`src/rtl/vram_blit_pkg.sv`:
```
// rtl/vram_blit_pkg.sv - shared FSM states, width helpers and strobe idle levels for the VRAM blit engine
package vram_blit_pkg;

  typedef enum logic [2:0] {
    ST_IDLE,
    ST_SELECT,
    ST_RD,
    ST_WR,
    ST_REC
  } blit_state_e;

  localparam logic STROBE_IDLE = 1'b1;
  localparam logic OE_IDLE     = 1'b0;

  function automatic int idx_w(input int n);
    return (n > 1) ? $clog2(n) : 1;
  endfunction

endpackage

```
`src/rtl/blit_region_picker.sv`:
```
// rtl/blit_region_picker.sv - combinational lowest-set-bit priority encoder over the active region mask
module blit_region_picker #(
  parameter int N     = 8,
  parameter int IDX_W = 3
) (
  input  logic [N-1:0]     mask,
  output logic [IDX_W-1:0] idx,
  output logic             valid
);

  always_comb begin
    idx   = '0;
    valid = |mask;
    for (int i = N - 1; i >= 0; i--) begin
      if (mask[i]) idx = IDX_W'(i);
    end
  end

endmodule

```
`src/rtl/vram_blit_engine.sv`:
```
// rtl/vram_blit_engine.sv - vblank-gated back->front VRAM region copier with suspend/resume
// Optional BLIT_FILL_EN adds fill_req/fill_value for constant-fill regions.
module vram_blit_engine
  import vram_blit_pkg::*;
#(
  parameter int ADDR_W       = 13,
  parameter int DATA_W       = 8,
  parameter int NUM_REGIONS  = 8,
  parameter int REGION_WORDS = 1024
) (
  input  logic                   clk,
  input  logic                   rst_n,
  input  logic                   vblank,
  input  logic [NUM_REGIONS-1:0] copy_req,
  output logic [NUM_REGIONS-1:0] pending,
  output logic                   busy,
  output logic                   done,
  output logic                   bus_own,
  output logic [ADDR_W-1:0]      back_vram_addr,
  output logic                   back_vram_rd_low,
  input  logic [DATA_W-1:0]      back_vram_data_in,
  output logic [ADDR_W-1:0]      front_vram_addr,
  output logic [DATA_W-1:0]      front_vram_data_out,
  output logic                   front_vram_data_oe,
  output logic                   front_vram_wr_low
`ifdef BLIT_FILL_EN
  ,
  input  logic [NUM_REGIONS-1:0] fill_req,
  input  logic [DATA_W-1:0]      fill_value
`endif
);

  localparam int REGION_W = idx_w(NUM_REGIONS);
  localparam int OFFSET_W = idx_w(REGION_WORDS);

  logic [NUM_REGIONS-1:0] fill_req_i;
  logic [DATA_W-1:0]      fill_value_i;

`ifdef BLIT_FILL_EN
  assign fill_req_i   = fill_req;
  assign fill_value_i = fill_value;
`else
  assign fill_req_i   = '0;
  assign fill_value_i = '0;
`endif

  blit_state_e            state_q, state_d;
  logic                   vblank_q, vblank_rise;
  logic [NUM_REGIONS-1:0] pending_q, pending_d;
  logic [NUM_REGIONS-1:0] pending_fill_q, pending_fill_d;
  logic [NUM_REGIONS-1:0] active_q, active_d;
  logic [NUM_REGIONS-1:0] active_fill_q, active_fill_d;
  logic [NUM_REGIONS-1:0] cur_mask, clr_mask;
  logic [REGION_W-1:0]    region_q, region_d;
  logic [OFFSET_W-1:0]    offset_q, offset_d;
  logic                   fill_q, fill_d;
  logic [ADDR_W-1:0]      addr_q, addr_d;
  logic [DATA_W-1:0]      data_q, data_d;
  logic                   rd_low_q, rd_low_d;
  logic                   wr_low_q, wr_low_d;
  logic                   oe_q, oe_d;
  logic                   bus_own_q, bus_own_d;
  logic                   done_q, done_d;
  logic [REGION_W-1:0]    pick_idx;
  logic                   pick_valid;

  blit_region_picker #(
    .N     (NUM_REGIONS),
    .IDX_W (REGION_W)
  ) u_picker (
    .mask  (active_q),
    .idx   (pick_idx),
    .valid (pick_valid)
  );

  always_comb begin
    state_d     = state_q;
    region_d    = region_q;
    offset_d    = offset_q;
    fill_d      = fill_q;
    vblank_rise = vblank & ~vblank_q;
    cur_mask    = '0;
    cur_mask[region_q] = 1'b1;
    clr_mask    = '0;

    unique case (state_q)
      ST_IDLE: begin
        if (vblank && (|active_q)) state_d = ST_SELECT;
      end
      ST_SELECT: begin
        // A suspended region keeps priority so its saved offset stays meaningful.
        if (offset_q == '0) region_d = pick_idx;
        fill_d  = active_fill_q[region_d];
        state_d = !pick_valid ? ST_IDLE : (fill_d ? ST_WR : ST_RD);
      end
      ST_RD: state_d = ST_WR;
      ST_WR: state_d = ST_REC;
      ST_REC: begin
        if (&offset_q) begin
          clr_mask = cur_mask;
          offset_d = '0;
          state_d  = (vblank && (|(active_q & ~cur_mask))) ? ST_SELECT : ST_IDLE;
        end else begin
          offset_d = offset_q + 1'b1;
          state_d  = !vblank ? ST_IDLE : (fill_q ? ST_WR : ST_RD);
        end
      end
      default: state_d = ST_IDLE;
    endcase

    pending_d      = (vblank_rise ? '0 : pending_q) | copy_req;
    pending_fill_d = (vblank_rise ? '0 : pending_fill_q) | fill_req_i;
    active_d       = (active_q & ~clr_mask) | (vblank_rise ? (pending_q | pending_fill_q) : '0);
    active_fill_d  = (active_fill_q & ~clr_mask) | (vblank_rise ? pending_fill_q : '0);

    // Strobes are registered from the next state so they change only on clock edges.
    rd_low_d  = (state_d != ST_RD);
    wr_low_d  = (state_d != ST_WR);
    oe_d      = (state_d == ST_WR) || (state_d == ST_REC);
    bus_own_d = (state_d != ST_IDLE);

    addr_d = addr_q;
    if ((state_d == ST_RD) || ((state_d == ST_WR) && (state_q != ST_RD)))
      addr_d = ADDR_W'({region_d, offset_d});

    data_d = data_q;
    if (state_d == ST_WR)
      data_d = (state_q == ST_RD) ? back_vram_data_in : fill_value_i;

    done_d = (state_d == ST_REC) && (&offset_q) && !(|(active_d & ~cur_mask));
  end

  always_ff @(posedge clk or negedge rst_n) begin
    if (!rst_n) begin
      state_q        <= ST_IDLE;
      vblank_q       <= 1'b0;
      pending_q      <= '0;
      pending_fill_q <= '0;
      active_q       <= '0;
      active_fill_q  <= '0;
      region_q       <= '0;
      offset_q       <= '0;
      fill_q         <= 1'b0;
      addr_q         <= '0;
      data_q         <= '0;
      rd_low_q       <= STROBE_IDLE;
      wr_low_q       <= STROBE_IDLE;
      oe_q           <= OE_IDLE;
      bus_own_q      <= 1'b0;
      done_q         <= 1'b0;
    end else begin
      state_q        <= state_d;
      vblank_q       <= vblank;
      pending_q      <= pending_d;
      pending_fill_q <= pending_fill_d;
      active_q       <= active_d;
      active_fill_q  <= active_fill_d;
      region_q       <= region_d;
      offset_q       <= offset_d;
      fill_q         <= fill_d;
      addr_q         <= addr_d;
      data_q         <= data_d;
      rd_low_q       <= rd_low_d;
      wr_low_q       <= wr_low_d;
      oe_q           <= oe_d;
      bus_own_q      <= bus_own_d;
      done_q         <= done_d;
    end
  end

  assign pending             = pending_q | pending_fill_q;
  assign busy                = |active_q;
  assign done                = done_q;
  assign bus_own             = bus_own_q;
  assign back_vram_addr      = addr_q;
  assign back_vram_rd_low    = rd_low_q;
  assign front_vram_addr     = addr_q;
  assign front_vram_data_out = data_q;
  assign front_vram_data_oe  = oe_q;
  assign front_vram_wr_low   = wr_low_q;

endmodule

```
`config.mk`:
```
export PLATFORM = asap7
export DESIGN_NAME = vram_blit_engine
export DESIGN_NICKNAME = d
export VERILOG_FILES = /design/src/rtl/vram_blit_pkg.sv /design/src/rtl/blit_region_picker.sv /design/src/rtl/vram_blit_engine.sv
export SDC_FILE = /design/constraint.sdc
export NUM_CORES = 1
export LEC_CHECK = 0
export ABC_AREA = 1
export CAP_MARGIN = 20
export CORE_MARGIN = 1
export CORE_UTILIZATION = 35
export CORNER = WC
export CTS_CLUSTER_SIZE = 28
export DETAILED_ROUTE_END_ITERATION = 10
export DONT_BUFFER_PORTS = 1
export PLACE_DENSITY_LB_ADDON = 0.05
export SYNTH_ARGS = -nofsm -noshare
export SYNTH_HDL_FRONTEND = slang
export SYNTH_SLANG_ARGS = --single-unit
```
`constraint.sdc`:
```
# times in ps, capacitances in fF
create_clock -name clk -period 560 [get_ports clk]
set_input_delay 112 -clock clk [delete_from_list [all_inputs] [get_ports clk]]
set_output_delay 112 -clock clk [all_outputs]
set_load 10 [all_outputs]
```
==> results of run 1 <==
-- layer usage --
metal | routed length (um) | up-vias | global-route usage [%]
M6 | 0 | 0 | 0
M3 | 458 | 125 | 11.35
M2 | 454 | 1882 | 14.96
M1 | - | 1314 | -
M5 | 38 | 0 | 2.625
M4 | 69 | 54 | 2.501
M7 | 0 | - | 0
-- state kept, by name (all words and copies together) (netlist names), 3 cells and up --
register	cells
region_q	3
active_q	8
offset_q	10
front_vram_data_out	8
active_fill_q	8
state_q	3
pending_q	8
back_vram_addr	13
-- cells in the mapped netlist (all sizes together) --
cell / number
NOR2: 32
OA21: 3
NAND2: 45
AOI22: 1
OR3: 8
AOI21: 30
AOI211: 2
INV: 83
AND3: 15
AO21: 32
OAI21: 24
XOR2: 6
NAND3: 4
AO22: 2
DFFASRHQN: 68
TIEHI: 1
OR2: 1
BUF: 20
AND2: 13
NOR3: 2
-- placed cells by master, fill, tap and decap left out, types with 2 or more instances in the layout --
cell,instances
AND3x2,3
BUFx3,2
BUFx2,30
AND2x2,12
TIEHIx1,68
NAND2x2,3
INVx3,2
BUFx8,2
INVx2,2
OA21x2,3
INVx1,79
AO21x2,2
AOI211x1,2
INVx4,2
AO22x1,2
OAI21x1,24
BUFx10,3
DFFASRHQNx1,68
NAND2x1,42
NAND3x1,4
NOR2x2,3
AO21x1,30
AND3x1,12
NOR2x1,29
XOR2x2,6
BUFx4,9
OR3x1,8
AOI21x1,30
-- layout make-up --
cell class	instances	share of cell area (%)
Tap cell	90	4.220
Sequential cell	68	41.45
Tie cell	68	4.783
Inverter	83	6.026
Clock buffer	14	2.860
Clock inverter	2	0.2345
Multi-Input combinational cell	220	36.46
Timing Repair Buffer	32	3.962
-- what timing repair did --
| item | CTS | global route |
|---|---|---|
| endpoints found under the setup margin | 0 | 1 |
| setup buffers | 0 | 2 |
| endpoints found under the hold margin | 69 | 0 |
| hold buffers | 2 | 0 |
-- per-stage QoR --
stage / utilization, % / setup WS, ps / area (um^2) / total power (W) / hold slack [ps]
3_3_place_gp: 39.84 / 35.28 / 59.87 / 0.0003898 / 80.85
4_1_cts: 41.29 / 25.08 / 62.04 / 0.0004803 / 12.04
2_1_floorplan: - / 40.80 / 56.80 / 0.0003679 / 69.16
3_5_place_dp: 39.84 / 26.83 / 59.87 / 0.0003905 / 81.14
5_1_grt: 41.39 / 3.277 / 62.18 / 0.0004976 / 7.065
6_report: 41.39 / 24.87 / 62.18 / 0.0004780 / 16.27
-- worst register-to-register path, stage by stage (launching register included) --
cell and delay (ps):
DFFASRHQNx1 124, NAND2x2 46, NOR2x1 28, NAND2x1 23
NOR3x1 22, AOI21x1 47, NAND2x1 25, NAND2x1 26
AOI21x1 26, OAI21x1 34, AOI21x1 33, BUFx3 50
OAI21x1 24
-- cells by family (layout without fill, tap and decap cells) --
logic type / Yosys count / in the layout / share of synthesized area [%]
AND/OR/NAND/NOR: 120 / 120 / 21.38
buffers and inverters: 103 / 131 / 9.986
AO/OA/AOI/OAI: 94 / 94 / 18.92
flip-flops: 68 / 68 / 47.85
XOR/XNOR: 6 / 6 / 1.786
other: 1 / 68 / 0.08119
-- worst max path at each step --
stage                                     start                                 end  slack [ps]  cells past startpoint
after detailed placement  offset_q[6]$_DFF_PN0_  front_vram_data_out[0]$_DFFE_PN0P_          27                     12
final                     offset_q[6]$_DFF_PN0_  front_vram_data_out[1]$_DFFE_PN0P_          25                     12
after floorplan           offset_q[7]$_DFF_PN0_        front_vram_data_oe$_DFF_PN0_          41                     11
after global placement    offset_q[6]$_DFF_PN0_  front_vram_data_out[1]$_DFFE_PN0P_          35                     12
after CTS                 offset_q[6]$_DFF_PN0_  front_vram_data_out[1]$_DFFE_PN0P_          25                     12
after global routing      offset_q[6]$_DFF_PN0_  front_vram_data_out[4]$_DFFE_PN0P_           3                     12
-- power groups by stage --
stage | combinational (W) | clock (W) | sequential (W)
final | 0.000248 | 0.0000872 | 0.000143
after global routing | 0.000260 | 0.0000929 | 0.000144
after CTS | 0.000248 | 0.0000890 | 0.000143
after detailed placement | 0.000245 | 0 | 0.000145
after global placement | 0.000244 | 0 | 0.000145
after floorplan | 0.000223 | 0 | 0.000145
==> flow_summary.yaml, run 1 <==
run_status:
  outcome: "finished, final reports clean"
run:
  cap_violations: 0
drt:
  drc: 0
  vias: 3375
  drt-total-wl_um: 1020
  wl_per_cell_um: 1.768
  ant_nets: 0
  dr.pass1.iters: 3
  drt_iter0_drc: 69
  routed_via_density: 5.849
logic_synthesis:
  seq_area_frac_synth_pct: 47.85
  synth_area_per_cell_um2: 0.1374
  yosys-top-cells-area: "DFFASRHQNx1 (48%), NAND2x1 (6.8%), AOI21x1 (6.5%), INVx1 (6.4%), OAI21x1 (5.2%)"
  synth_top_area_share_pct: 47.85
  netlist_instances: 392
  yosys_warnings: 1
  synth_area_um2: 53.87
  synth.distinct_cells: 30
  yosysTopAreaCell: "DFFASRHQNx1"
  ys_ff_latch: 68
timing:
  maxSlewViolCount: 0
  tightestPinTransition_ps: 167.9
  setup_viol: 0
  period_share_pct: 95.56
  slew_headroom_pct: 47.54
  fin_skew_ps: 5.977
  tns_ps: 0
  hold_viol: 0
  rsz0062_at_grt: "no"
  fin_crit_ps: 535.1
  clock.fmax_mhz: 1869
place:
  io_buffer_count: 0
  dp_hpwl_um: 781.6
  post-place-cells: 557
  place.gp.congestion: 0.5433
clock_network:
  numCtsBuffers: 9
  cts.clk_slew.worst_paths_ps: 33
  root_buffer: "BUFx4"
  cts_tree: "built"
  cts-htree-levels: 3
  cts_buffer_depth: 2
  clock_latency_ps: 92
  clock_sinks: 68
layout:
  drive_gt1_share_pct: 17.86
  regArea_um2: 25.78
  finalNonFillerCells: 577
  nets: 501
  syn2layout_area_growth_pct: 15.43
  diodes: 0
  multi_input_area_um2: 22.67
  n_fill_cell: 822
worst_setup_path:
  arrival_ps: 597
  r2r_slack_ps: 25
  cpMaxStageDelayCell: "DFFASRHQNx1"
  r2r_end: "front_vram_data_out[1]$_DFFE_PN0P_"
  worstRegToRegCells: 12
  crit_type: "flop to flop"
  crit_family: "simple AND/OR/NAND/NOR gates"
  critPathBufInv: 1
  startpoint_type: "flop"
  slowest_delay_ps: 124
  worstReg2RegStart: "offset_q[6]$_DFF_PN0_"
  crit_path_cell_trace: "NAND2x2, NOR2x1, NAND2x1, NOR3x1, AOI21x1, NAND2x1, NAND2x1, AOI21x1, OAI21x1, AOI21x1, BUFx3, OAI21x1"
  crit_fanout: 8
  worstPathRequired_ps: 622
  endpoint_kind: "flop"
grt:
  grt_pass1_vias: 3233
  gr-usage-all-layers_pct: 6.360
  grt_pass1_wl_um: 1646
  grt_start_max_net_pins: 69
  grt-ovfl-total: 0
die:
  ioPinCount: 67
  rows: 45
  initial_core_util_pct: 35.86
  chipWidth_um: 14.41
  dieArea_um2: 207.5
  core_region_area_um2: 150.2
  fp.dieH_um: 14.41
min_path:
  holdCritStartpoint: "copy_req[1]"
  holdPathEnd: "pending_q[1]$_DFF_PN0_"
  hold_class: "input pin to flop"
  holdPathStages: 1
power:
  power_switching_w: 0.0002381
  power-per-cell-area_nw_per_um2: 7686
  pwr-share-clk_pct: 18.3
  p_int_w: 0.0002392
  p_comb_share_pct: 51.9
  leakagePower_nw: 584.1
  p_seq_share_pct: 29.9
  netSwitchingFraction_pct: 49.82
  irDropWorstVdd_mv: 1.637
Note: power is estimated with default switching activity, not from simulation.
==> inputs of run 2 (changes only) <==
--- a/config.mk
+++ b/config.mk
@@ -5,7 +5,7 @@
 export SDC_FILE = /design/constraint.sdc
 export NUM_CORES = 1
 export LEC_CHECK = 0
-export ABC_AREA = 1
+export ABC_AREA = 0
 export CAP_MARGIN = 20
 export CORE_MARGIN = 1
 export CORE_UTILIZATION = 35
==> run 2 against run 1 <==
  * Sequential share of layout area increased by 0.91 points
  * Flip-flop and latch count unchanged
  * Clock power fell by 11%
  * Cell count fell by 5.7%
  * Clock skew fell by 0.44 ps
  * Largest power group unchanged
  * Highest routed layer unchanged
==> flow_summary.yaml, run 2 <==
power:
  p_int_w: 0.0002423
  power-per-cell-area_nw_per_um2: 7485
  power_switching_w: 0.0002126
  irDropWorstVdd_mv: 1.715
  leakagePower_nw: 605.9
  netSwitchingFraction_pct: 46.68
  pwr-share-clk_pct: 17.0
  p_seq_share_pct: 30.4
  p_comb_share_pct: 52.7
grt:
  grt-ovfl-total: 0
  grt_start_max_net_pins: 69
  grt_pass1_wl_um: 1674
  gr-usage-all-layers_pct: 6.896
  grt_pass1_vias: 3182
layout:
  multi_input_area_um2: 21.13
  finalNonFillerCells: 544
  drive_gt1_share_pct: 29.39
  nets: 471
  final_cell_mix: "DFFASRHQNx1 (68), TIEHIx1 (68), INVx1 (53)"
  largest_reg_flops: 13
  syn2layout_area_growth_pct: 18.15
  regArea_um2: 25.78
  diodes: 0
  n_fill_cell: 777
run:
  cap_violations: 0
place:
  io_buffer_count: 0
  place.gp.congestion: 0.5647
  post-place-cells: 525
  dp_hpwl_um: 776.4
worst_setup_path:
  worstPathRequired_ps: 643
  startpoint_type: "flop"
  crit_fanout: 6
  r2r_slack_ps: 3
  endpoint_kind: "flop"
  r2r_end: "front_vram_data_out[3]$_DFFE_PN0P_"
  worstRegToRegCells: 8
  arrival_ps: 640
  critPathCapture: "front_vram_data_out[3]$_DFFE_PN0P_"
  crit_start: "offset_q[2]$_DFF_PN0_"
  crit_type: "flop to flop"
  worstReg2RegStart: "offset_q[2]$_DFF_PN0_"
logic_synthesis:
  synth_commonest_cells: "DFFASRHQNx1 (68), INVx1 (53), AO21x1 (37), BUFx2 (25), NOR2x1 (20)"
  yosys-top-cells-area: "DFFASRHQNx1 (50%), AO21x1 (6.3%), INVx1 (4.5%), BUFx2 (3.5%), NOR2x1 (3.4%)"
  seq_area_frac_synth_pct: 50.06
  ys_ff_latch: 68
  synth.distinct_cells: 38
  yosys_warnings: 1
  netlist_instances: 347
  synth_area_per_cell_um2: 0.1484
  synth_ff_type: "DFFASRHQNx1"
  synth_area_um2: 51.50
  yosysMostFrequentCell: "DFFASRHQNx1"
  async_reset_ff_share_pct: 100.0
  yosysTopAreaCell: "DFFASRHQNx1"
  synth_top_area_share_pct: 50.06
drt:
  route.m3.wl_um: 488
  routed_via_density: 6.480
  drc: 0
  wl_per_cell_um: 1.952
  wl_m2_um: 465
  drt_iter0_drc: 91
  vias: 3525
  dr.pass1.iters: 3
  ant_nets: 0
  wl_m4_um: 77
  drt-total-wl_um: 1062
timing:
  fin_crit_ps: 556.8
  tightestPinTransition_ps: 172.2
  clock.fmax_mhz: 1796
  tns_ps: 0
  maxSlewViolCount: 0
  slew_headroom_pct: 46.19
  timing.hold.ws_ps: 18.49
  setup_viol: 0
  fin_skew_ps: 5.540
  period_share_pct: 99.43
  rsz0062_at_grt: "yes"
  hold_viol: 0
clock_network:
  cts_buffer_depth: 2
  numCtsBuffers: 9
  cts_tree: "built"
  clock_sinks: 68
  clock_latency_ps: 91
  cts.clk_slew.worst_paths_ps: 32
  root_buffer: "BUFx4"
  cts-htree-levels: 3
run_status:
  outcome: "finished, final reports clean"
die:
  core_region_area_um2: 143.7
  initial_core_util_pct: 35.84
  rows: 44
  chipWidth_um: 14.13
  fp.dieH_um: 14.13
  dieArea_um2: 199.6
  ioPinCount: 67
min_path:
  hold_class: "input pin to flop"
run 2: cell types whose count changed in the layout (fill, tap and decap cells not counted), sizes merged, moves of 9 or more:
cell | before | now
AND4 | 0 | 10
AO33 | 0 | 9
AOI21 | 30 | 7
BUF | 46 | 70
INV | 85 | 54
NAND2 | 45 | 10
NOR2 | 32 | 20
OA21 | 3 | 12
OAI21 | 24 | 12
run 2: through the flow:
stage	instance area (um^2)	total power (W)	worst slack (ps)	util (%)
global placement	58.55	0.0003749	-13.92	40.75
finish	60.84	0.0004554	3.164	42.34
detailed placement	58.55	0.0003751	-18.45	40.75
floorplan	54.43	0.0003509	-22.65	-
global route	60.84	0.0004744	-11.65	42.34
CTS	60.59	0.0004556	0.03619	42.17
run 2: cells by family (layout without fill, tap and decap cells):
group | count (synthesis) | count (layout) | synth area share (%)
buffers and inverters | 83 | 124 | 9.287
flip-flops | 68 | 68 | 50.06
AND/OR/NAND/NOR | 92 | 93 | 17.44
AO/OA/AOI/OAI | 95 | 95 | 20.64
XOR/XNOR | 8 | 8 | 2.492
other | 1 | 68 | 0.08494
run 2: routing by layer:
metal / global-route usage (%) / vias up / share of wire (%)
M7: 0 / - / 0
M4: 2.408 / 47 / 7.3
M2: 16.65 / 2011 / 44
M3: 12.38 / 149 / 46
M1: - / 1318 / -
M6: 0 / 0 / 0
M5: 2.619 / 0 / 2.9
run 2: critical path: stages, from the launching register on:
cell	delay [ps]
DFFASRHQNx1	90
AND4x2	77
NAND3x2	29
OA31x2	53
OR3x1	49
AO221x1	47
AND4x2	31
OR5x2	102
AO33x2	69
run 2: power by group through the flow:
stage	Sequential (W)	Clock [W]	Combinational [W]
2_1_floorplan	0.000143	0	0.000208
3_3_place_gp	0.000141	0	0.000234
3_5_place_dp	0.000141	0	0.000234
4_1_cts	0.000138	0.0000794	0.000238
5_1_grt	0.000140	0.0000839	0.000251
6_report	0.000138	0.0000773	0.000240
run 2: final cells by class:
cell class	count	area share, %
clock buffer	14	2.612
clock inverter	1	0.1198
inverter	53	3.810
multi-input combinational	196	34.72
sequential	68	42.37
tap	88	4.218
tie	68	4.889
timing repair buffer	56	7.261
run 2: worst min-delay path by stage:
stage | startpoint | to | slack (ps) | depth (start not counted)
2_1_floorplan | rst_n | back_vram_rd_low$_DFF_PN1_ | 69 | 0
3_3_place_gp | rst_n | front_vram_wr_low$_DFF_PN1_ | 82 | 0
3_5_place_dp | rst_n | front_vram_wr_low$_DFF_PN1_ | 82 | 0
4_1_cts | copy_req[7] | pending_q[7]$_DFF_PN0_ | 14 | 1
5_1_grt | copy_req[0] | pending_q[0]$_DFF_PN0_ | 8 | 1
6_report | copy_req[4] | pending_q[4]$_DFF_PN0_ | 18 | 1
run 2: repair_timing:
item | in CTS | in global routing
pin swaps | 6 | 1
setup buffers | 0 | 1
gates cloned | 1 | 0
hold endpoints to repair | 69 | 0
hold buffers | 2 | 0
setup endpoints to repair | 11 | 12
